Note: the PDK is modified. The flow below ran on ASAP7 with modified .lib files, in which the cells' delays, pin capacitances and power were randomly rescaled. The results are therefore not those of the original ASAP7. The other PDK files (.lef, .gds, wire RC) are unchanged.

<file path="src/rtl/sprite_cmd_spi_master.sv">
// Sprite-draw command SPI master: serialises a 7-byte frame (opcode, id, x, y, scale)
// in SPI mode 0, MSB first, and returns the last byte shifted in on spi_miso.
module sprite_cmd_spi_master #(
    parameter int unsigned CLK_DIV = 4,
    parameter logic [7:0]  OPCODE  = 8'h02
) (
    input  logic        clock,
    input  logic        reset,
    input  logic        cmd_valid,
    output logic        cmd_ready,
    input  logic [7:0]  cmd_id,
    input  logic [15:0] cmd_x,
    input  logic [15:0] cmd_y,
    input  logic [7:0]  cmd_scale,
    output logic        spi_cs,
    output logic        spi_clk,
    output logic        spi_mosi,
    input  logic        spi_miso,
    output logic [7:0]  rx_data,
    output logic        rx_valid,
    output logic        busy
);

    typedef enum logic [2:0] {
        S_IDLE    = 3'd0,
        S_SETUP   = 3'd1,
        S_SCLK_HI = 3'd2,
        S_SCLK_LO = 3'd3,
        S_GAP     = 3'd4
    } state_e;

    localparam logic [7:0] DIV_LAST = 8'(CLK_DIV - 1);
    localparam logic [5:0] BIT_LAST = 6'd55;

    state_e      state_q, state_d;
    logic [7:0]  div_cnt_q, div_cnt_d;
    logic [5:0]  bit_cnt_q, bit_cnt_d;
    logic [55:0] frame_q, frame_d;
    logic [7:0]  rx_sh_q, rx_sh_d;
    logic [7:0]  rx_data_q, rx_data_d;
    logic        rx_valid_q, rx_valid_d;
    logic        cs_q, cs_d;
    logic        sclk_q, sclk_d;
    logic        mosi_q, mosi_d;
    logic        ready_q, ready_d;
    logic        busy_q, busy_d;
    logic        accept_s;
    logic        phase_done_s;

    // ready_q is only ever high while idle, and stays low until the first edge after reset
    assign accept_s     = cmd_valid && ready_q;
    assign phase_done_s = (div_cnt_q == DIV_LAST);

    // State, datapath and output registers
    always_ff @(posedge clock or posedge reset) begin
        if (reset) begin
            state_q    <= S_IDLE;
            div_cnt_q  <= 8'd0;
            bit_cnt_q  <= 6'd0;
            frame_q    <= 56'd0;
            rx_sh_q    <= 8'd0;
            rx_data_q  <= 8'd0;
            rx_valid_q <= 1'b0;
            cs_q       <= 1'b1;
            sclk_q     <= 1'b0;
            mosi_q     <= 1'b0;
            ready_q    <= 1'b0;
            busy_q     <= 1'b0;
        end else begin
            state_q    <= state_d;
            div_cnt_q  <= div_cnt_d;
            bit_cnt_q  <= bit_cnt_d;
            frame_q    <= frame_d;
            rx_sh_q    <= rx_sh_d;
            rx_data_q  <= rx_data_d;
            rx_valid_q <= rx_valid_d;
            cs_q       <= cs_d;
            sclk_q     <= sclk_d;
            mosi_q     <= mosi_d;
            ready_q    <= ready_d;
            busy_q     <= busy_d;
        end
    end

    // Next-state and datapath: miso is sampled entering SCLK_HI, mosi shifts entering SCLK_LO
    always_comb begin
        state_d   = state_q;
        div_cnt_d = div_cnt_q;
        bit_cnt_d = bit_cnt_q;
        frame_d   = frame_q;
        rx_sh_d   = rx_sh_q;
        case (state_q)
            S_IDLE: begin
                if (accept_s) begin
                    state_d   = S_SETUP;
                    div_cnt_d = 8'd0;
                    bit_cnt_d = 6'd0;
                    frame_d   = {OPCODE, cmd_id, cmd_x, cmd_y, cmd_scale};
                end else begin
                    state_d = S_IDLE;
                end
            end
            S_SETUP: begin
                if (phase_done_s) begin
                    state_d   = S_SCLK_HI;
                    div_cnt_d = 8'd0;
                    rx_sh_d   = {rx_sh_q[6:0], spi_miso};
                end else begin
                    div_cnt_d = div_cnt_q + 8'd1;
                end
            end
            S_SCLK_HI: begin
                if (phase_done_s) begin
                    state_d   = S_SCLK_LO;
                    div_cnt_d = 8'd0;
                    // the last low phase holds bit 0 as CS hold time
                    if (bit_cnt_q != BIT_LAST) begin
                        frame_d = {frame_q[54:0], 1'b0};
                    end else begin
                        frame_d = frame_q;
                    end
                end else begin
                    div_cnt_d = div_cnt_q + 8'd1;
                end
            end
            S_SCLK_LO: begin
                if (phase_done_s) begin
                    div_cnt_d = 8'd0;
                    if (bit_cnt_q == BIT_LAST) begin
                        state_d = S_GAP;
                    end else begin
                        state_d   = S_SCLK_HI;
                        bit_cnt_d = bit_cnt_q + 6'd1;
                        rx_sh_d   = {rx_sh_q[6:0], spi_miso};
                    end
                end else begin
                    div_cnt_d = div_cnt_q + 8'd1;
                end
            end
            S_GAP: begin
                if (phase_done_s) begin
                    state_d   = S_IDLE;
                    div_cnt_d = 8'd0;
                end else begin
                    div_cnt_d = div_cnt_q + 8'd1;
                end
            end
            default: begin
                state_d = S_IDLE;
            end
        endcase
    end

    // Output decode from the next state so every output leaves a flop
    always_comb begin
        cs_d       = 1'b1;
        sclk_d     = 1'b0;
        mosi_d     = 1'b0;
        ready_d    = 1'b0;
        rx_valid_d = 1'b0;
        rx_data_d  = rx_data_q;
        busy_d     = (state_d != S_IDLE);
        case (state_d)
            S_IDLE: begin
                ready_d = 1'b1;
            end
            S_SETUP, S_SCLK_LO: begin
                cs_d   = 1'b0;
                mosi_d = frame_d[55];
            end
            S_SCLK_HI: begin
                cs_d   = 1'b0;
                sclk_d = 1'b1;
                mosi_d = frame_d[55];
            end
            S_GAP: begin
                if (state_q != S_GAP) begin
                    rx_valid_d = 1'b1;
                    rx_data_d  = rx_sh_d;
                end else begin
                    rx_valid_d = 1'b0;
                end
            end
            default: begin
                ready_d = 1'b0;
            end
        endcase
    end

    assign cmd_ready = ready_q;
    assign spi_cs    = cs_q;
    assign spi_clk   = sclk_q;
    assign spi_mosi  = mosi_q;
    assign rx_data   = rx_data_q;
    assign rx_valid  = rx_valid_q;
    assign busy      = busy_q;

endmodule
</file>
<file path="config.mk">
export PLATFORM = asap7
export DESIGN_NAME = sprite_cmd_spi_master
export DESIGN_NICKNAME = d
export VERILOG_FILES = /design/src/rtl/sprite_cmd_spi_master.sv
export SDC_FILE = /design/constraint.sdc
export NUM_CORES = 1
export LEC_CHECK = 0
export ABC_AREA = 0
export BUFFER_PORTS_ARGS = -buffer_cell BUFx3_ASAP7_75t_R
export CAP_MARGIN = 30
export CELL_PAD_IN_SITES_DETAIL_PLACEMENT = 0
export CELL_PAD_IN_SITES_GLOBAL_PLACEMENT = 1
export CORE_ASPECT_RATIO = 1.25
export CORE_UTILIZATION = 52
export CORNER = TC
export DETAILED_ROUTE_END_ITERATION = 10
export GPL_TIMING_DRIVEN = 0
export PLACE_DENSITY = 0.95
export RECOVER_POWER = 100
export SYNTH_ARGS = -nofsm -noshare
export SYNTH_HDL_FRONTEND = slang
export SYNTH_SLANG_ARGS = --single-unit
export TC_NLDM_LIB_FILES = /design/modified/asap7sc7p5t_AO_RVT_TT_nldm_211120.lib /design/modified/asap7sc7p5t_INVBUF_RVT_TT_nldm_220122.lib /design/modified/asap7sc7p5t_OA_RVT_TT_nldm_211120.lib /design/modified/asap7sc7p5t_SIMPLE_RVT_TT_nldm_211120.lib /design/modified/asap7sc7p5t_SEQ_RVT_TT_nldm_220123.lib
export TNS_END_PERCENT = 30
</file>
<file path="constraint.sdc">
# times in ps, capacitances in fF
create_clock -name clock -period 2540 [get_ports clock]
set_input_delay 381 -clock clock [delete_from_list [all_inputs] [get_ports clock]]
set_output_delay 381 -clock clock [all_outputs]
set_load 1 [all_outputs]
</file>
<file path="asap7_excerpts/config.mk">
# Some lines of asap7/config.mk
# A value set with ?= is a default, which the design's own settings replace.
export DONT_USE_CELLS          = *x1p*_ASAP7* *xp*_ASAP7*
export DONT_USE_CELLS          += SDF* ICG*
export MIN_ROUTING_LAYER       ?= M2
export MIN_CLK_ROUTING_LAYER   ?= M4
export MAX_ROUTING_LAYER       ?= M7
</file>
<file path="asap7_excerpts/tech.lef">
# Some lines of asap7/lef/asap7_tech_1x_201209.lef
LAYER M2
  TYPE ROUTING ;
  DIRECTION HORIZONTAL ;
  WIDTH 0.018 ;
  PITCH 0.045 0.036 ;
END M2
LAYER M3
  TYPE ROUTING ;
  DIRECTION VERTICAL ;
  PITCH 0.036 ;
  WIDTH 0.018 ;
END M3
LAYER M4
  TYPE ROUTING ;
  DIRECTION HORIZONTAL ;
  PITCH 0.048 ;
  WIDTH 0.024 ;
END M4
LAYER M5
  TYPE ROUTING ;
  DIRECTION VERTICAL ;
  PITCH 0.048 ;
  WIDTH 0.024 ;
END M5
LAYER M6
  TYPE ROUTING ;
  DIRECTION HORIZONTAL ;
  PITCH 0.064 ;
  WIDTH 0.032 ;
END M6
LAYER M7
  TYPE ROUTING ;
  DIRECTION VERTICAL ;
  PITCH 0.064 ;
  WIDTH 0.032 ;
  TYPE ROUTING ;
  DIRECTION VERTICAL ;
END M7
# Some lines of asap7/lef/asap7sc7p5t_28_R_1x_220121a.lef
SITE asap7sc7p5t
  CLASS CORE ;
  SIZE 0.054 BY 0.270 ;
END asap7sc7p5t
</file>
<file path="asap7_excerpts/setRC.tcl">
# Some lines of asap7/setRC.tcl
# kohm/um and fF/um, for estimates until the routed wires are extracted.
set_layer_rc -layer M2 -resistance 4.62311E-02 -capacitance 1.84542E-01
set_layer_rc -layer M3 -resistance 3.63251E-02 -capacitance 1.53955E-01
set_layer_rc -layer M4 -resistance 2.03083E-02 -capacitance 1.89434E-01
set_layer_rc -layer M5 -resistance 1.93005E-02 -capacitance 1.71593E-01
set_layer_rc -layer M6 -resistance 1.18619E-02 -capacitance 1.76146E-01
set_layer_rc -layer M7 -resistance 1.25311E-02 -capacitance 1.47030E-01
set_wire_rc -signal -resistance 3.23151E-02 -capacitance 1.73323E-01
set_wire_rc -clock -resistance 5.13971E-02 -capacitance 1.44549E-01
</file>
<file path="asap7_excerpts/modified/cells.lib">
/* Modified .lib (not the original ASAP7 values) */
/* Excerpt of the modified library that the flow read. Cells: for some kinds of gate, the type with
   the most instances after synthesis of the first run. Some cells of the worst setup path after
   synthesis of the first run are included. Some of that path's arcs have their delay table, with
   only the index points near the path's slews and loads. Where several tables fit an arc's edges,
   the slowest sets its delay; tables that set no delay on this path are left out. Further tables
   are examples, with their first few index points only. All files have the units and conditions of
   the first. Other cells, attributes and tables are omitted. */
/* /design/modified/asap7sc7p5t_AO_RVT_TT_nldm_211120.lib (modified) */
library (asap7sc7p5t_AO_RVT_TT_nldm_211120) {
  delay_model : table_lookup;
  capacitive_load_unit (1,ff);
  leakage_power_unit : "1pW";
  time_unit : "1ps";
  voltage_unit : "1V";
  input_threshold_pct_fall : 50;
  input_threshold_pct_rise : 50;
  nom_voltage : 0.7;
  output_threshold_pct_fall : 50;
  output_threshold_pct_rise : 50;
  slew_lower_threshold_pct_fall : 10;
  slew_lower_threshold_pct_rise : 10;
  slew_upper_threshold_pct_fall : 90;
  slew_upper_threshold_pct_rise : 90;
  lu_table_template (delay_template_7x7_x1) {
    variable_1 : input_net_transition;
    variable_2 : total_output_net_capacitance;
  }
  power_lut_template (power_template_7x7_x1) {
    variable_1 : input_transition_time;
    variable_2 : total_output_net_capacitance;
  }
  cell (AO221x1_ASAP7_75t_R) {
    area : 0.1458;
    leakage_power () {
      value : 164.819;
    }
    pin (Y) {
      direction : output;
      function : "(A1 * A2) + (B1 * B2) + (C)";
      timing () {
        related_pin : "C";
        timing_sense : positive_unate;
        timing_type : combinational;
        when : "(A1 * !A2 * !B1 * !B2)";
        cell_rise (delay_template_7x7_x1) {
          index_1 ("5, 10, 20");
          index_2 ("0.72, 1.44");
          values ( \
            "19.0038, 22.4805", \
            "20.9069, 24.3788", \
            "24.5035, 27.9577" \
          );
        }
      }
      internal_power () {
        related_pin : "C";
        when : "(!A1 * !A2 * !B1 * !B2)";
        rise_power (power_template_7x7_x1) {
          index_1 ("5, 10, 20");
          index_2 ("0.72, 1.44, 2.88");
          values ( \
            "0.157449, 0.16378, 0.169723", \
            "0.153666, 0.159725, 0.166087", \
            "0.146308, 0.15061, 0.155468" \
          );
        }
      }
    }
    pin (A1) {
      direction : input;
      capacitance : 0.467191;
    }
    pin (A2) {
      direction : input;
      capacitance : 0.43323;
    }
    pin (B1) {
      direction : input;
      capacitance : 0.512658;
    }
    pin (B2) {
      direction : input;
      capacitance : 0.480104;
    }
    pin (C) {
      direction : input;
      capacitance : 0.476841;
    }
  }
}
/* /design/modified/asap7sc7p5t_INVBUF_RVT_TT_nldm_220122.lib (modified) */
library (asap7sc7p5t_INVBUF_RVT_TT_nldm_211120) {
  lu_table_template (delay_template_7x7_x1) {
    variable_1 : input_net_transition;
    variable_2 : total_output_net_capacitance;
  }
  cell (BUFx3_ASAP7_75t_R) {
    area : 0.08748;
    pin (Y) {
      direction : output;
      function : "A";
      timing () {
        related_pin : "A";
        timing_sense : positive_unate;
        timing_type : combinational;
        cell_rise (delay_template_7x7_x1) {
          index_1 ("10, 20, 40");
          index_2 ("5.76, 11.52, 23.04");
          values ( \
            "36.5316, 48.6742, 72.3309", \
            "41.5199, 53.5322, 77.1976", \
            "49.7874, 61.9511, 85.5912" \
          );
        }
      }
    }
    pin (A) {
      direction : input;
      capacitance : 0.812171;
    }
  }
  cell (BUFx6f_ASAP7_75t_R) {
    area : 0.1458;
    leakage_power () {
      value : 413.365;
    }
    pin (Y) {
      direction : output;
      function : "A";
      timing () {
        related_pin : "A";
        timing_sense : positive_unate;
        timing_type : combinational;
        cell_rise (delay_template_7x7_x1) {
          index_1 ("10, 20, 40, 80");
          index_2 ("2.88, 5.76, 11.52, 23.04");
          values ( \
            "25.2866, 29.0081, 35.5663, 47.8041", \
            "30.3773, 34.0836, 40.6146, 52.8414", \
            "38.0539, 41.8737, 48.4764, 60.7644", \
            "48.5212, 52.5203, 59.2379, 71.5418" \
          );
        }
      }
    }
    pin (A) {
      direction : input;
      capacitance : 1.5517;
    }
  }
  cell (INVx1_ASAP7_75t_R) {
    area : 0.04374;
    leakage_power () {
      value : 54.2283;
    }
    pin (Y) {
      direction : output;
      function : "!A";
      timing () {
        related_pin : "A";
        timing_sense : negative_unate;
        timing_type : combinational;
        cell_rise (delay_template_7x7_x1) {
          index_1 ("5, 10, 20");
          index_2 ("0.72, 1.44");
          values ( \
            "11.6731, 16.6317", \
            "14.7019, 19.6309", \
            "19.5925, 25.8039" \
          );
        }
      }
    }
    pin (A) {
      direction : input;
      capacitance : 0.836903;
    }
  }
}
/* /design/modified/asap7sc7p5t_OA_RVT_TT_nldm_211120.lib (modified) */
library (asap7sc7p5t_OA_RVT_TT_nldm_211120) {
  lu_table_template (delay_template_7x7_x1) {
    variable_1 : input_net_transition;
    variable_2 : total_output_net_capacitance;
  }
  cell (OAI21x1_ASAP7_75t_R) {
    area : 0.11664;
    leakage_power () {
      value : 138.684;
    }
    pin (Y) {
      direction : output;
      function : "(!A1 * !A2) + (!B)";
      timing () {
        related_pin : "A1";
        timing_sense : negative_unate;
        timing_type : combinational;
        cell_rise (delay_template_7x7_x1) {
          index_1 ("5, 10");
          index_2 ("0.72, 1.44, 2.88");
          values ( \
            "11.4681, 14.6314, 20.9093", \
            "13.1519, 16.347, 22.6645" \
          );
        }
      }
    }
    pin (A1) {
      direction : input;
      capacitance : 1.13465;
    }
    pin (A2) {
      direction : input;
      capacitance : 0.971547;
    }
    pin (B) {
      direction : input;
      capacitance : 1.2757;
    }
  }
}
/* /design/modified/asap7sc7p5t_SIMPLE_RVT_TT_nldm_211120.lib (modified) */
library (asap7sc7p5t_SIMPLE_RVT_TT_nldm_211120) {
  lu_table_template (delay_template_7x7_x1) {
    variable_1 : input_net_transition;
    variable_2 : total_output_net_capacitance;
  }
  power_lut_template (power_template_7x7_x1) {
    variable_1 : input_transition_time;
    variable_2 : total_output_net_capacitance;
  }
  cell (AND2x2_ASAP7_75t_R) {
    area : 0.08748;
    leakage_power () {
      value : 191.726;
    }
    pin (Y) {
      direction : output;
      function : "(A * B)";
      timing () {
        related_pin : "B";
        timing_sense : positive_unate;
        timing_type : combinational;
        cell_rise (delay_template_7x7_x1) {
          index_1 ("40, 80, 160");
          index_2 ("1.44, 2.88");
          values ( \
            "40.2761, 45.3356", \
            "49.5769, 54.6915", \
            "61.8043, 67.2002" \
          );
        }
      }
      internal_power () {
        related_pin : "B";
        rise_power (power_template_7x7_x1) {
          index_1 ("5, 10");
          index_2 ("1.44, 2.88, 5.76");
          values ( \
            "0.290661, 0.30382, 0.317294", \
            "0.285047, 0.298061, 0.311844" \
          );
        }
      }
    }
    pin (A) {
      direction : input;
      capacitance : 0.715322;
    }
    pin (B) {
      direction : input;
      capacitance : 0.778957;
    }
  }
  cell (AND3x4_ASAP7_75t_R) {
    area : 0.20412;
    pin (Y) {
      direction : output;
      function : "(A * B * C)";
      timing () {
        related_pin : "B";
        timing_sense : positive_unate;
        timing_type : combinational;
        cell_rise (delay_template_7x7_x1) {
          index_1 ("5, 10");
          index_2 ("2.88, 5.76");
          values ( \
            "37.423, 43.2554", \
            "39.4062, 45.2423" \
          );
        }
      }
    }
    pin (A) {
      direction : input;
      capacitance : 1.47247;
    }
    pin (B) {
      direction : input;
      capacitance : 1.41021;
    }
    pin (C) {
      direction : input;
      capacitance : 1.45749;
    }
  }
  cell (NAND2x1_ASAP7_75t_R) {
    area : 0.08748;
    leakage_power () {
      value : 79.3749;
    }
    pin (Y) {
      direction : output;
      function : "(!A) + (!B)";
      timing () {
        related_pin : "A";
        timing_sense : negative_unate;
        timing_type : combinational;
        cell_rise (delay_template_7x7_x1) {
          index_1 ("5, 10, 20");
          index_2 ("0.72, 1.44");
          values ( \
            "13.594, 17.4771", \
            "15.8412, 19.8517", \
            "20.6334, 24.5684" \
          );
        }
      }
    }
    pin (A) {
      direction : input;
      capacitance : 1.22783;
    }
    pin (B) {
      direction : input;
      capacitance : 1.22801;
    }
  }
  cell (NOR2x1_ASAP7_75t_R) {
    area : 0.08748;
    leakage_power () {
      value : 74.6771;
    }
    pin (Y) {
      direction : output;
      function : "(!A * !B)";
      timing () {
        related_pin : "A";
        timing_sense : negative_unate;
        timing_type : combinational;
        cell_rise (delay_template_7x7_x1) {
          index_1 ("5, 10, 20");
          index_2 ("0.72, 1.44");
          values ( \
            "9.30614, 12.1194", \
            "10.8138, 13.6492", \
            "13.2076, 16.3627" \
          );
        }
      }
    }
    pin (A) {
      direction : input;
      capacitance : 1.28174;
    }
    pin (B) {
      direction : input;
      capacitance : 1.30199;
    }
  }
  cell (OR3x1_ASAP7_75t_R) {
    area : 0.08748;
    leakage_power () {
      value : 80.0171;
    }
    pin (Y) {
      direction : output;
      function : "(A) + (B) + (C)";
      timing () {
        related_pin : "A";
        timing_sense : positive_unate;
        timing_type : combinational;
        cell_rise (delay_template_7x7_x1) {
          index_1 ("5, 10, 20");
          index_2 ("0.72, 1.44, 2.88");
          values ( \
            "13.7038, 16.8559, 22.8461", \
            "15.4298, 18.5759, 24.5756", \
            "18.3911, 21.5448, 27.5511" \
          );
        }
      }
    }
    pin (A) {
      direction : input;
      capacitance : 0.573764;
    }
    pin (B) {
      direction : input;
      capacitance : 0.53647;
    }
    pin (C) {
      direction : input;
      capacitance : 0.536748;
    }
  }
  cell (TIEHIx1_ASAP7_75t_R) {
    area : 0.04374;
    leakage_power () {
      value : 1.21003;
    }
    pin (H) {
      direction : output;
      function : "1";
    }
  }
  cell (XNOR2x2_ASAP7_75t_R) {
    area : 0.16038;
    leakage_power () {
      value : 357.171;
    }
    pin (Y) {
      direction : output;
      function : "(A * B) + (!A * !B)";
      timing () {
        related_pin : "A";
        timing_sense : positive_unate;
        timing_type : combinational;
        when : "B";
        cell_rise (delay_template_7x7_x1) {
          index_1 ("5, 10, 20");
          index_2 ("1.44, 2.88, 5.76");
          values ( \
            "25.4723, 29.7711, 37.1535", \
            "26.8153, 31.1136, 38.4975", \
            "29.4304, 33.7144, 41.0708" \
          );
        }
      }
    }
    pin (A) {
      direction : input;
      capacitance : 1.245;
    }
    pin (B) {
      direction : input;
      capacitance : 1.20365;
    }
  }
}
/* /design/modified/asap7sc7p5t_SEQ_RVT_TT_nldm_220123.lib (modified) */
library (asap7sc7p5t_SEQ_RVT_TT_nldm_220123) {
  lu_table_template (delay_template_7x7) {
    variable_1 : input_net_transition;
    variable_2 : total_output_net_capacitance;
  }
  power_lut_template (passive_power_template_7x1) {
    variable_1 : input_transition_time;
  }
  cell (DFFASRHQNx1_ASAP7_75t_R) {
    area : 0.37908;
    leakage_power () {
      value : 427.061;
    }
    pin (QN) {
      direction : output;
      function : "IQN";
      timing () {
        related_pin : "CLK";
        timing_sense : non_unate;
        timing_type : rising_edge;
        cell_rise (delay_template_7x7) {
          index_1 ("5, 10, 20");
          index_2 ("0.72, 1.44, 2.88");
          values ( \
            "57.4403, 63.2493, 72.8018", \
            "59.372, 65.1791, 74.738", \
            "63.13, 68.9565, 78.5052" \
          );
        }
      }
    }
    pin (CLK) {
      direction : input;
      capacitance : 0.666575;
      internal_power () {
        when : "(!D * !RESETN * !SETN * !QN)";
        rise_power (passive_power_template_7x1) {
          index_1 ("5, 10");
          values ( \
            "0.267014, 0.264108" \
          );
        }
      }
    }
    pin (D) {
      direction : input;
      capacitance : 0.808818;
    }
    pin (RESETN) {
      direction : input;
      capacitance : 1.0653;
    }
    pin (SETN) {
      direction : input;
      capacitance : 1.55441;
    }
    ff (IQN,IQNN) {
      clear : "!SETN";
      clocked_on : "CLK";
      next_state : "!D";
      preset : "!RESETN";
    }
  }
}
</file>
# results with the modified .lib
# Word level (Yosys, flattened, before mapping)
# Cells that the tools add are included.
# word_totals
regBits,95
output_inout_bits,14
input_bits,52
elab_cells,73
# classes
n_addsub,2
muxes,28
n_eq_ne,17
reduce_logical,13
# ops
cell,n
$mux 56,3
$pmux 56 s2,1
$mux 8,5
$pmux 8 s2,2
$mux 6,3
$mux 3,5
$pmux 3 s5,1
$eq 3x2->1 const B,4
$pmux 6 s2,1
$ne 2x2->1 const B,5
$add 8x1->8 const B,1
$eq 8x2->1 const B,1
$reduce_and 4->1,2
$mux 1,7
$add 6x1->6 const B,1
$eq 3x1->1 const B,2
$eq 3x3->1 const B,2
$eq 6x6->1 const B,1
$logic_not 3->1,2
$ne 6x6->1 const B,1
$reduce_bool 2->1,3
$reduce_and 2->1,2
$reduce_or 4->1,1
$ne 3x3->1 const B,1
other kinds (3),3

# Logic depth before layout (Yosys ltp)
# Gate-level depths: netlist of the first run.
# depth
ltp_word,7
mapped_depth,8
depth_no_buf,5

# Least setup slack after synthesis of the first run
# OpenSTA, ideal clock, no wires.
# synth_path
kind,in2reg
start,input port cmd_valid
end,register frame_q[10]
n_path_buf,2
t_arrival_ps,566.4
cell_stages,5
t_required_ps,2512.8
slack_ps,1946.4
setup_time_ps,27.2
cell_sequence,AND3x4 > BUFx6f > BUFx3 > AND2x2 > AO221x1
# synth_between
elab_chain_cells,3
# synth_rtl
element,line_no,source
"start, declared",9,"input logic cmd_valid,"
$logic_and 1x1->1,51,assign accept_s = cmd_valid && ready_q;
$ne 2x2->1 (no line),--,
$reduce_and 4->1 (no line),--,
"end signal, assigned",73,frame_q <= frame_d;
"end, declared",38,"logic [55:0] frame_q, frame_d;"
# No other way between the ends.
# A chain may end at the register's enable or synchronous reset.

# Use of the excerpt's cells after synthesis of the first run
# synth_cell_usage
lib_cell,n,area_um2
DFFASRHQNx1,95,36.013
INVx1,80,3.499
AND2x2,57,4.986
AO221x1,54,7.873
NAND2x1,22,1.925
OR3x1,16,1.400
OAI21x1,13,1.516
BUFx6f,12,1.750
NOR2x1,10,0.875
AND3x4,4,0.816
BUFx3,4,0.350
XNOR2x2,1,0.160
TIEHIx1,1,0.044
types not in the excerpt (20),85,8.835
all cells,454,70.042

# Worst setup path after synthesis of the first run, arc by arc
# OpenSTA, ideal clock, no wires.
# synth_launch
kind,in2reg
input_arrival_ps,381.0
# synth_path_arcs
lib_cell,arc,edge_in_out,in_slew_ps,load_fF,arc_delay_ps,out_arrival_ps
AND3x4,B->Y,rise->rise,0.0,4.85,39.4,420.4
BUFx6f,A->Y,rise->rise,27.1,8.07,39.5,459.9
BUFx3,A->Y,rise->rise,25.4,7.53,47.5,507.4
AND2x2,B->Y,rise->rise,40.5,0.47,37.0,544.4
AO221x1,C->Y,rise->rise,12.0,0.81,22.1,566.4
# synth_capture
t_arrival_ps,566.4
t_required_ps,2512.8
slack_ps,1946.4

# results with the modified .lib
==> qor.yml, run 1 <==
cts:
  cts_sinks: 95
  postCtsSetupBuffers: 0
  cts_root_buffer: "BUFx4"
  cts_hold_buf: 0
  clockBufferDepth: 2
  cts_made_buffers: 9
  cts_tree: "done"
  clkLatencyLatePin_ps: 120
  clk_pin_slew_worst_paths_ps: 57
  post_cts_resized: 0
  cts.htree.levels: 3
cells_and_area:
  seq_area_um2: 36.01
  antenna_cells: 0
  fin_nets: 680
  areaGrowthSynthToFinish_pct: 20.05
  fillers: 698
  drive_gt1_frac: 0.3096
  final_util: 0.6424
  multi_input_area_um2: 27.16
sta:
  period_share: 0.2827
  fmax_mhz: 1393
  slew_headroom: 0.2999
  min_period_ps: 718.1
  rsz0062_at_grt: "false"
  tns_ps: 0
  hold_violations: 0
  setup_viol: 0
  skew_ps: 10.52
  tightest_slew_ps: 224.0
  maxSlewViolCount: 0
drt:
  drt_pass1_iterations: 5
  postRouteAntennaNets: 0
  viasPerCell: 6.616
  dr_total_vias: 4810
  drt-total-wl_um: 1290
  wl_per_cell_um: 1.774
  drc_errors: 0
  drt-initial-drc-count: 190
global_routing:
  grt_use_total: 0.08612
  grt_pass1_vias: 4638
  grt_max_degree: 25
  gr-total-overflow: 0
  grt_pass1_wl_um: 2126
run:
  max_cap_viol_count: 0
setup_path:
  end_kind: "asynchronous set/reset pin"
  critPathMaxFanout: 24
  max_stage_delay_ps: 156
  start_kind: "input port"
  arrival_ps: 812
  cp.required_ps: 2634
  cp_common_cell: "BUFx2"
  crit_family: "buffers and inverters"
  path_buf_inv: 4
  crit_chain: "BUFx2 > INVx1 > BUFx2 > BUFx2"
  crit_type: "in2async"
  cp_slowest_cell: "BUFx2"
synthesis:
  synth_cells: 454
  synth_cell_types: 33
  synth-seq-cells: 95
  async_flop_share: 1.000
  synth-main-ff-cell: "DFFASRHQNx1"
  yosysSeqAreaShare: 0.5142
  avgSynthCellArea_um2: 0.1543
  yosys_warnings: 1
  synth_area_um2: 70.04
placed_design:
  io_buffer_count: 65
  gp_congestion: 0.5392
  dp_hpwl_um: 957.4
pwr:
  power.density_nw_per_um2: 784.1
  p_leak_uw: 0.07924
  irDropWorstVdd_mv: 0.4156
floorplan:
  rows: 47
  die_y_um: 14.98
  die_w_um: 12.38
  start_util: 0.5351
  core_um2: 130.9
  io_pins: 66
  die-area_um2: 185.4
outcome:
  status: "completed"
hold_path:
  hold_class: "reg2reg"
[layout by cell type, fill, tap and decap left out]
| cell | count |
|---|---|
| AND3x4 | 2 |
| OR5x1 | 2 |
| TIEHIx1 | 95 |
| OR2x2 | 1 |
| INVx1 | 80 |
| DFFASRHQNx1 | 95 |
| OR4x1 | 6 |
| AND5x1 | 1 |
| OAI21x1 | 13 |
| CKINVDCx6p67 | 1 |
| BUFx6f | 10 |
| BUFx4f | 2 |
| OA31x2 | 1 |
| OA211x2 | 7 |
| BUFx4 | 9 |
| AND4x2 | 1 |
| INVx5 | 2 |
| INVx6 | 2 |
| XNOR2x2 | 1 |
| AO221x1 | 54 |
| AO21x1 | 14 |
| NAND2x1 | 22 |
| XOR2x2 | 1 |
| NAND3x1 | 3 |
| BUFx3 | 49 |
| OR3x1 | 16 |
| AND3x1 | 14 |
| AOI21x1 | 6 |
| NOR3x1 | 1 |
| INVx4 | 2 |
| NOR2x1 | 10 |
| BUFx8 | 1 |
| AND4x1 | 4 |
| BUFx2 | 34 |
| AO22x1 | 1 |
| AND2x2 | 57 |
| OA21x2 | 13 |
[layout make-up]
class                           instances  share of cell area
Buffer                                 26             0.03295
Clock buffer                           10             0.01231
Clock inverter                          6             0.01023
Inverter                               81             0.04283
Multi-Input combinational cell        251              0.3230
Sequential cell                        95              0.4283
Tap cell                               94             0.03260
Tie cell                               95             0.04942
Timing Repair Buffer                   69             0.06832
[sequential cells by signal (all words and copies together), names as in the netlist]
register   cells
rx_valid       1
state_q        3
rx_sh_q        8
cmd_ready      1
bit_cnt_q      6
spi_cs         1
frame_q       56
div_cnt_q      8
busy           1
rx_data        8
spi_clk        1
spi_mosi       1
[where the power goes]
| part | internal [uW] | switching [uW] | total [uW] |
|---|---|---|---|
| sequential | 25.3 | 0.0971 | 25.4 |
| clock | 12.4 | 22.0 | 34.4 |
| combinational | 2.72 | 3.39 | 6.17 |
| total | 40.4 | 25.5 | 65.9 |
[per-stage QoR]
stage          instances  total power, uW  hold WS, ps  cell area, um2  worst slack [ps]
6_report             727            65.93        52.47           84.08              1822
3_5_place_dp         711            33.33        63.77           83.85              1889
2_1_floorplan        548            29.65        61.87           74.15              1253
5_1_grt              727            67.77        57.60           84.08              1802
4_1_cts              727            66.92        54.90           85.75              1867
3_3_place_gp         707            32.48        63.55           82.58              1077
[cells by family (layout without fill, tap and decap cells)]
family,count (synthesis),in the layout,share of synthesized area
buf+inv,107,192,0.09388
other cells,1,95,0.0006245
compound gates,109,109,0.1971
xor+xnor,2,2,0.004580
flops,95,95,0.5142
simple gates,140,140,0.1896
[routing by layer]
metal  global-route usage  wire (um)
M2                 0.1924        456
M3                 0.1825        670
M4                0.01941        116
M5                0.02591         46
M6                      0          0
M7                      0          0
[synth_stat cells, types with 10 or more instances]
| cell type | instances | area (um2) |
|---|---|---|
| AO221x1 | 54 | 7.873 |
| DFFASRHQNx1 | 95 | 36.01 |
| OA21x2 | 13 | 1.327 |
| NAND2x1 | 22 | 1.925 |
| OAI21x1 | 13 | 1.516 |
| NOR2x1 | 10 | 0.8748 |
| INVx1 | 80 | 3.499 |
| AND3x1 | 12 | 1.050 |
| BUFx6f | 12 | 1.750 |
| AO21x1 | 14 | 1.225 |
| OR3x1 | 16 | 1.400 |
| AND2x2 | 57 | 4.986 |
[worst paths after layout]
kind / to / depth (start not counted) / slack [ps] / from
worst max-delay path: spi_cs / 4 / 1822 / reset
worst min-delay path: frame_q[53] / 1 / 52 / frame_q[52]
worst max register to register: frame_q[5] / 7 / 2036 / state_q[2]
worst min register to register: frame_q[53] / 1 / 52 / frame_q[52]
max in group clock: cmd_ready / 2 / 1876 / cmd_ready
min in group asynchronous: frame_q[4] / 2 / 310 / reset
No activity file was read; power rests on OpenSTA's default activity.
==> run 2: changes to the inputs <==
CORE_UTILIZATION = 48   (was 52)
PLACE_DENSITY = 0.9   (was 0.95)
clock period = 710 ps   (was 2540 ps; I/O delays follow)
# results with the modified .lib
==> qor.yml, run 2 (synthesis results as in run 1) <==
setup_path:
  critPathMaxFanout: 10
  crit_type: "reg2reg"
  arrival_ps: 628
  start_kind: "register"
  end_kind: "register"
  r2r-start: "state_q[1]"
  cp.required_ps: 802
  r2r_setup_slack_ps: 175
  cp_common_cell: "BUFx2"
  max_stage_delay_ps: 74
  cp_slowest_cell: "DFFASRHQNx1"
  reg2reg_depth: 7
  startpoint: "state_q[1]"
  rr_endpoint: "frame_q[44]"
  crit_chain: "BUFx2 > INVx1 > AND3x1 > AND4x2 > BUFx2 > BUFx2 > AO221x1"
cells_and_area:
  fillers: 749
  multi_input_area_um2: 26.93
  areaGrowthSynthToFinish_pct: 19.67
  largest_reg_flops: 56
  antenna_cells: 0
  seq_area_um2: 36.01
  max_flop_register: "frame_q"
  drive_gt1_frac: 0.3027
  fin_nets: 678
  final_cell_mix: "DFFASRHQNx1, TIEHIx1, INVx1, AND2x2, AO221x1"
hold_path:
  hold_class: "in2reg"
  hold_path_startpoint: "cmd_scale[0]"
  whs_endpoint: "frame_q[0]"
  min_path_cells: 2
drt:
  drt-total-wl_um: 1273
  drc_errors: 0
  drt-initial-drc-count: 208
  drt-m2-wl_um: 459
  dr_total_vias: 4768
  wl_per_cell_um: 1.746
  m3WireLength_um: 655
  drt_pass1_iterations: 4
  postRouteAntennaNets: 0
  viasPerCell: 6.540
  dr_wl_m4_um: 107
global_routing:
  grt_use_total: 0.07900
  gr-total-overflow: 0
  grt_pass1_vias: 4535
  grt_max_degree: 40
  grt_pass1_wl_um: 2105
run:
  max_cap_viol_count: 0
sta:
  tns_ps: 0
  skew_ps: 10.33
  fmax_mhz: 1868
  maxSlewViolCount: 25
  setup_viol: 0
  hold_violations: 0
  slew_headroom: -0.5375
  tightest_slew_ps: 492.0
  min_period_ps: 535.3
  period_share: 0.7540
  rsz0062_at_grt: "false"
  whs_ps: 8.692
pwr:
  p_switching_uw: 87.08
  power.density_nw_per_um2: 2751
  irDropWorstVdd_mv: 1.549
  clkPwrFrac: 0.502
  power_frac_seq: 0.394
  power_frac_comb: 0.104
  p_leak_uw: 0.07755
  p_int_uw: 143.4
  swShare: 0.3777
floorplan:
  rows: 49
  start_util: 0.4927
  die_y_um: 15.51
  die_w_um: 12.80
  die-area_um2: 198.5
  io_pins: 66
  core_um2: 142.2
cts:
  clockBufferDepth: 2
  post_cts_resized: 0
  cts_sinks: 95
  cts_made_buffers: 9
  postCtsSetupBuffers: 0
  clk_pin_slew_worst_paths_ps: 57
  clkLatencyLatePin_ps: 116
  cts.htree.levels: 3
  cts_tree: "done"
  cts_hold_buf: 0
  cts_root_buffer: "BUFx4"
placed_design:
  io_buffer_count: 65
  dp_hpwl_um: 937.5
  gp_congestion: 0.5426
outcome:
  violations: "slew limit"
  status: "finished with violations"
run 2: cell types whose count changed in the layout (fill, tap and decap cells not counted), sizes merged:
| cell | previous run | this run |
|---|---|---|
| BUF | 105 | 103 |
run 2: critical path, delay by kind of cell (launching register included):
kind	cells	cell delay, ps
buffers and inverters	4	256
flip-flops	1	74
AO/OA/AOI/OAI	1	41
AND/OR/NAND/NOR	2	138
run 2: final cells by class:
class / instances / area share
flip-flops and latches: 95 / 0.4296
multi-input cells: 251 / 0.3213
repair buffers: 67 / 0.07567
tie cells: 95 / 0.04957
inverters: 81 / 0.04227
well taps: 98 / 0.03409
plain buffers: 26 / 0.02661
clock buffers: 10 / 0.01183
clock inverters: 6 / 0.009045
run 2: power groups by stage:
| stage | Combinational [uW] | Clock, uW | Sequential (uW) |
|---|---|---|---|
| after floorplan | 11.2 | 0 | 94.6 |
| after global placement | 21.3 | 0 | 94.6 |
| after detailed placement | 23.9 | 0 | 94.5 |
| after CTS | 24.0 | 117 | 90.8 |
| after global routing | 25.0 | 121 | 90.9 |
| final | 24.0 | 116 | 90.8 |
run 2: worst max path at each step:
stage,cells after the start,slack [ps],end
after floorplan,1,148,spi_cs
after global placement,2,33,spi_cs
after detailed placement,7,298,frame_q[5]
after CTS,7,287,frame_q[44]
after global routing,7,156,frame_q[46]
final,7,175,frame_q[44]
run 2: stage by stage:
stage,instance area (um2),total power [uW],std cells,utilization,setup WS [ps]
finish,83.82,230.6,729,0.5896,174.7
global route,83.82,237.0,729,0.5896,155.7
detailed placement,83.65,118.4,713,0.5884,297.8
global placement,82.71,115.9,711,0.5818,33.09
floorplan,74.17,105.8,548,-,148.2
CTS,85.40,231.8,729,0.6007,286.8
run 2: metal layers:
layer  global-route usage  vias up  part of all wire
M1                      -     1799                 -
M2                 0.1778     2636              0.36
M3                 0.1639      278              0.51
M4                0.01505       55             0.084
M5                0.02859        0             0.040
M6                      0        0                 0
M7                      0        -                 0
==> run 3: changes to the inputs <==
clock period = 555 ps   (was 710 ps; I/O delays follow)
# results with the modified .lib
==> qor.yml, run 3 (synthesis results as in run 1) <==
sta:
  period_share: 0.8502
  maxSlewViolCount: 35
  whs_ps: 10.79
  min_period_ps: 471.9
  skew_ps: 10.19
  setup_viol: 0
  slew_headroom: -0.02755
  tns_ps: 0
  tightest_slew_ps: 328.8
  hold_violations: 0
  rsz0062_at_grt: "false"
  fmax_mhz: 2119
global_routing:
  grt_max_degree: 40
  grt_pass1_wl_um: 2112
  gr-total-overflow: 0
  grt_use_total: 0.07928
  grt_pass1_vias: 4549
drt:
  drt-total-wl_um: 1280
  dr_total_vias: 4781
  drt-initial-drc-count: 216
  postRouteAntennaNets: 0
  viasPerCell: 6.531
  drc_errors: 0
  drt_pass1_iterations: 4
  wl_per_cell_um: 1.749
setup_path:
  crit_type: "reg2reg"
  arrival_ps: 564
  startpoint: "state_q[1]"
  critPathMaxFanout: 10
  r2r-start: "state_q[1]"
  end_kind: "register"
  start_kind: "register"
  cp.required_ps: 648
floorplan:
  core_um2: 142.2
  rows: 49
  die_w_um: 12.80
  die-area_um2: 198.5
  die_y_um: 15.51
  io_pins: 66
  start_util: 0.4927
outcome:
  status: "finished with violations"
  violations: "slew limit"
cts:
  clk_pin_slew_worst_paths_ps: 57
  cts_tree: "done"
  cts_hold_buf: 3
  postCtsSetupBuffers: 0
  cts_made_buffers: 9
  cts.htree.levels: 3
  cts_root_buffer: "BUFx4"
  cts_sinks: 95
  clkLatencyLatePin_ps: 117
  clockBufferDepth: 2
  post_cts_resized: 0
placed_design:
  placed_cells: 713
  io_buffer_count: 65
  gp_congestion: 0.5426
  dp_hpwl_um: 937.5
pwr:
  power.density_nw_per_um2: 3495
  power_uw: 294.5
  p_leak_uw: 0.07875
  irDropWorstVdd_mv: 2.181
cells_and_area:
  fin_nets: 681
  antenna_cells: 0
  largest_reg_flops: 56
  fin_cells: 732
  areaGrowthSynthToFinish_pct: 20.32
  max_flop_register: "frame_q"
  drive_gt1_frac: 0.3107
  final_cell_mix: "DFFASRHQNx1, TIEHIx1, INVx1, AND2x2, AO221x1"
run:
  max_cap_viol_count: 0
hold_path:
  hold_class: "in2reg"
  hold_path_startpoint: "cmd_x[5]"
-- run 3: changes by cell type in the layout (fill, tap and decap cells not counted), sizes merged --
cell  previous run  this run
BUF            103       106
-- run 3: cell type report --
cell class / count / area (um2)
plain buffers: 26 / 2.479
clock buffers: 10 / 0.9914
clock inverters: 6 / 0.7582
fillers: 743 / 57.90
inverters: 81 / 3.674
multi-input cells: 251 / 27.15
flip-flops and latches: 95 / 36.01
well taps: 98 / 2.858
tie cells: 95 / 4.155
repair buffers: 70 / 6.197
-- run 3: through the flow --
stage | util | instance area [um2] | setup slack, ps
after floorplan | - | 74.17 | 16.48
after global placement | 0.5818 | 82.71 | -98.66
after detailed placement | 0.5884 | 83.65 | 142.8
after CTS | 0.6022 | 85.61 | 131.8
after global routing | 0.5928 | 84.27 | 69.78
final | 0.5928 | 84.27 | 83.12
-- run 3: worst max-delay path, stage by stage, from the launching register on --
cell         delay, ps
DFFASRHQNx1         74
BUFx2               66
INVx5               38
AND3x4              52
AND4x1              60
BUFx8               59
BUFx2               54
AO221x1             41
-- run 3: where the power goes --
part           total, uW  internal (uW)  leakage [uW]  switching [uW]
Sequential           116            116        0.0208           0.425
Clock                148           52.9       0.00185            95.5
Combinational       30.0           14.0        0.0561            15.9
Total                295            183        0.0787             112
-- run 3: final timing paths --
check                                   end  slack, ps  cells past startpoint
worst min-delay path            frame_q[29]         11                      3
min in group asynchronous          rx_valid         24                      3
max in group asynchronous            spi_cs        141                      5
worst max register to register  frame_q[44]         83                      7
worst max-delay path            frame_q[44]         83                      7
worst min register to register  frame_q[53]         55                      1
-- run 3: metal layers --
| layer | vias to the layer above | wire (um) | track usage |
|---|---|---|---|
| M5 | 0 | 51 | 0.02899 |
| M6 | 0 | 0 | 0 |
| M7 | - | 0 | 0 |
| M1 | 1805 | - | - |
| M2 | 2657 | 466 | 0.1782 |
| M3 | 265 | 658 | 0.1645 |
| M4 | 54 | 102 | 0.01505 |
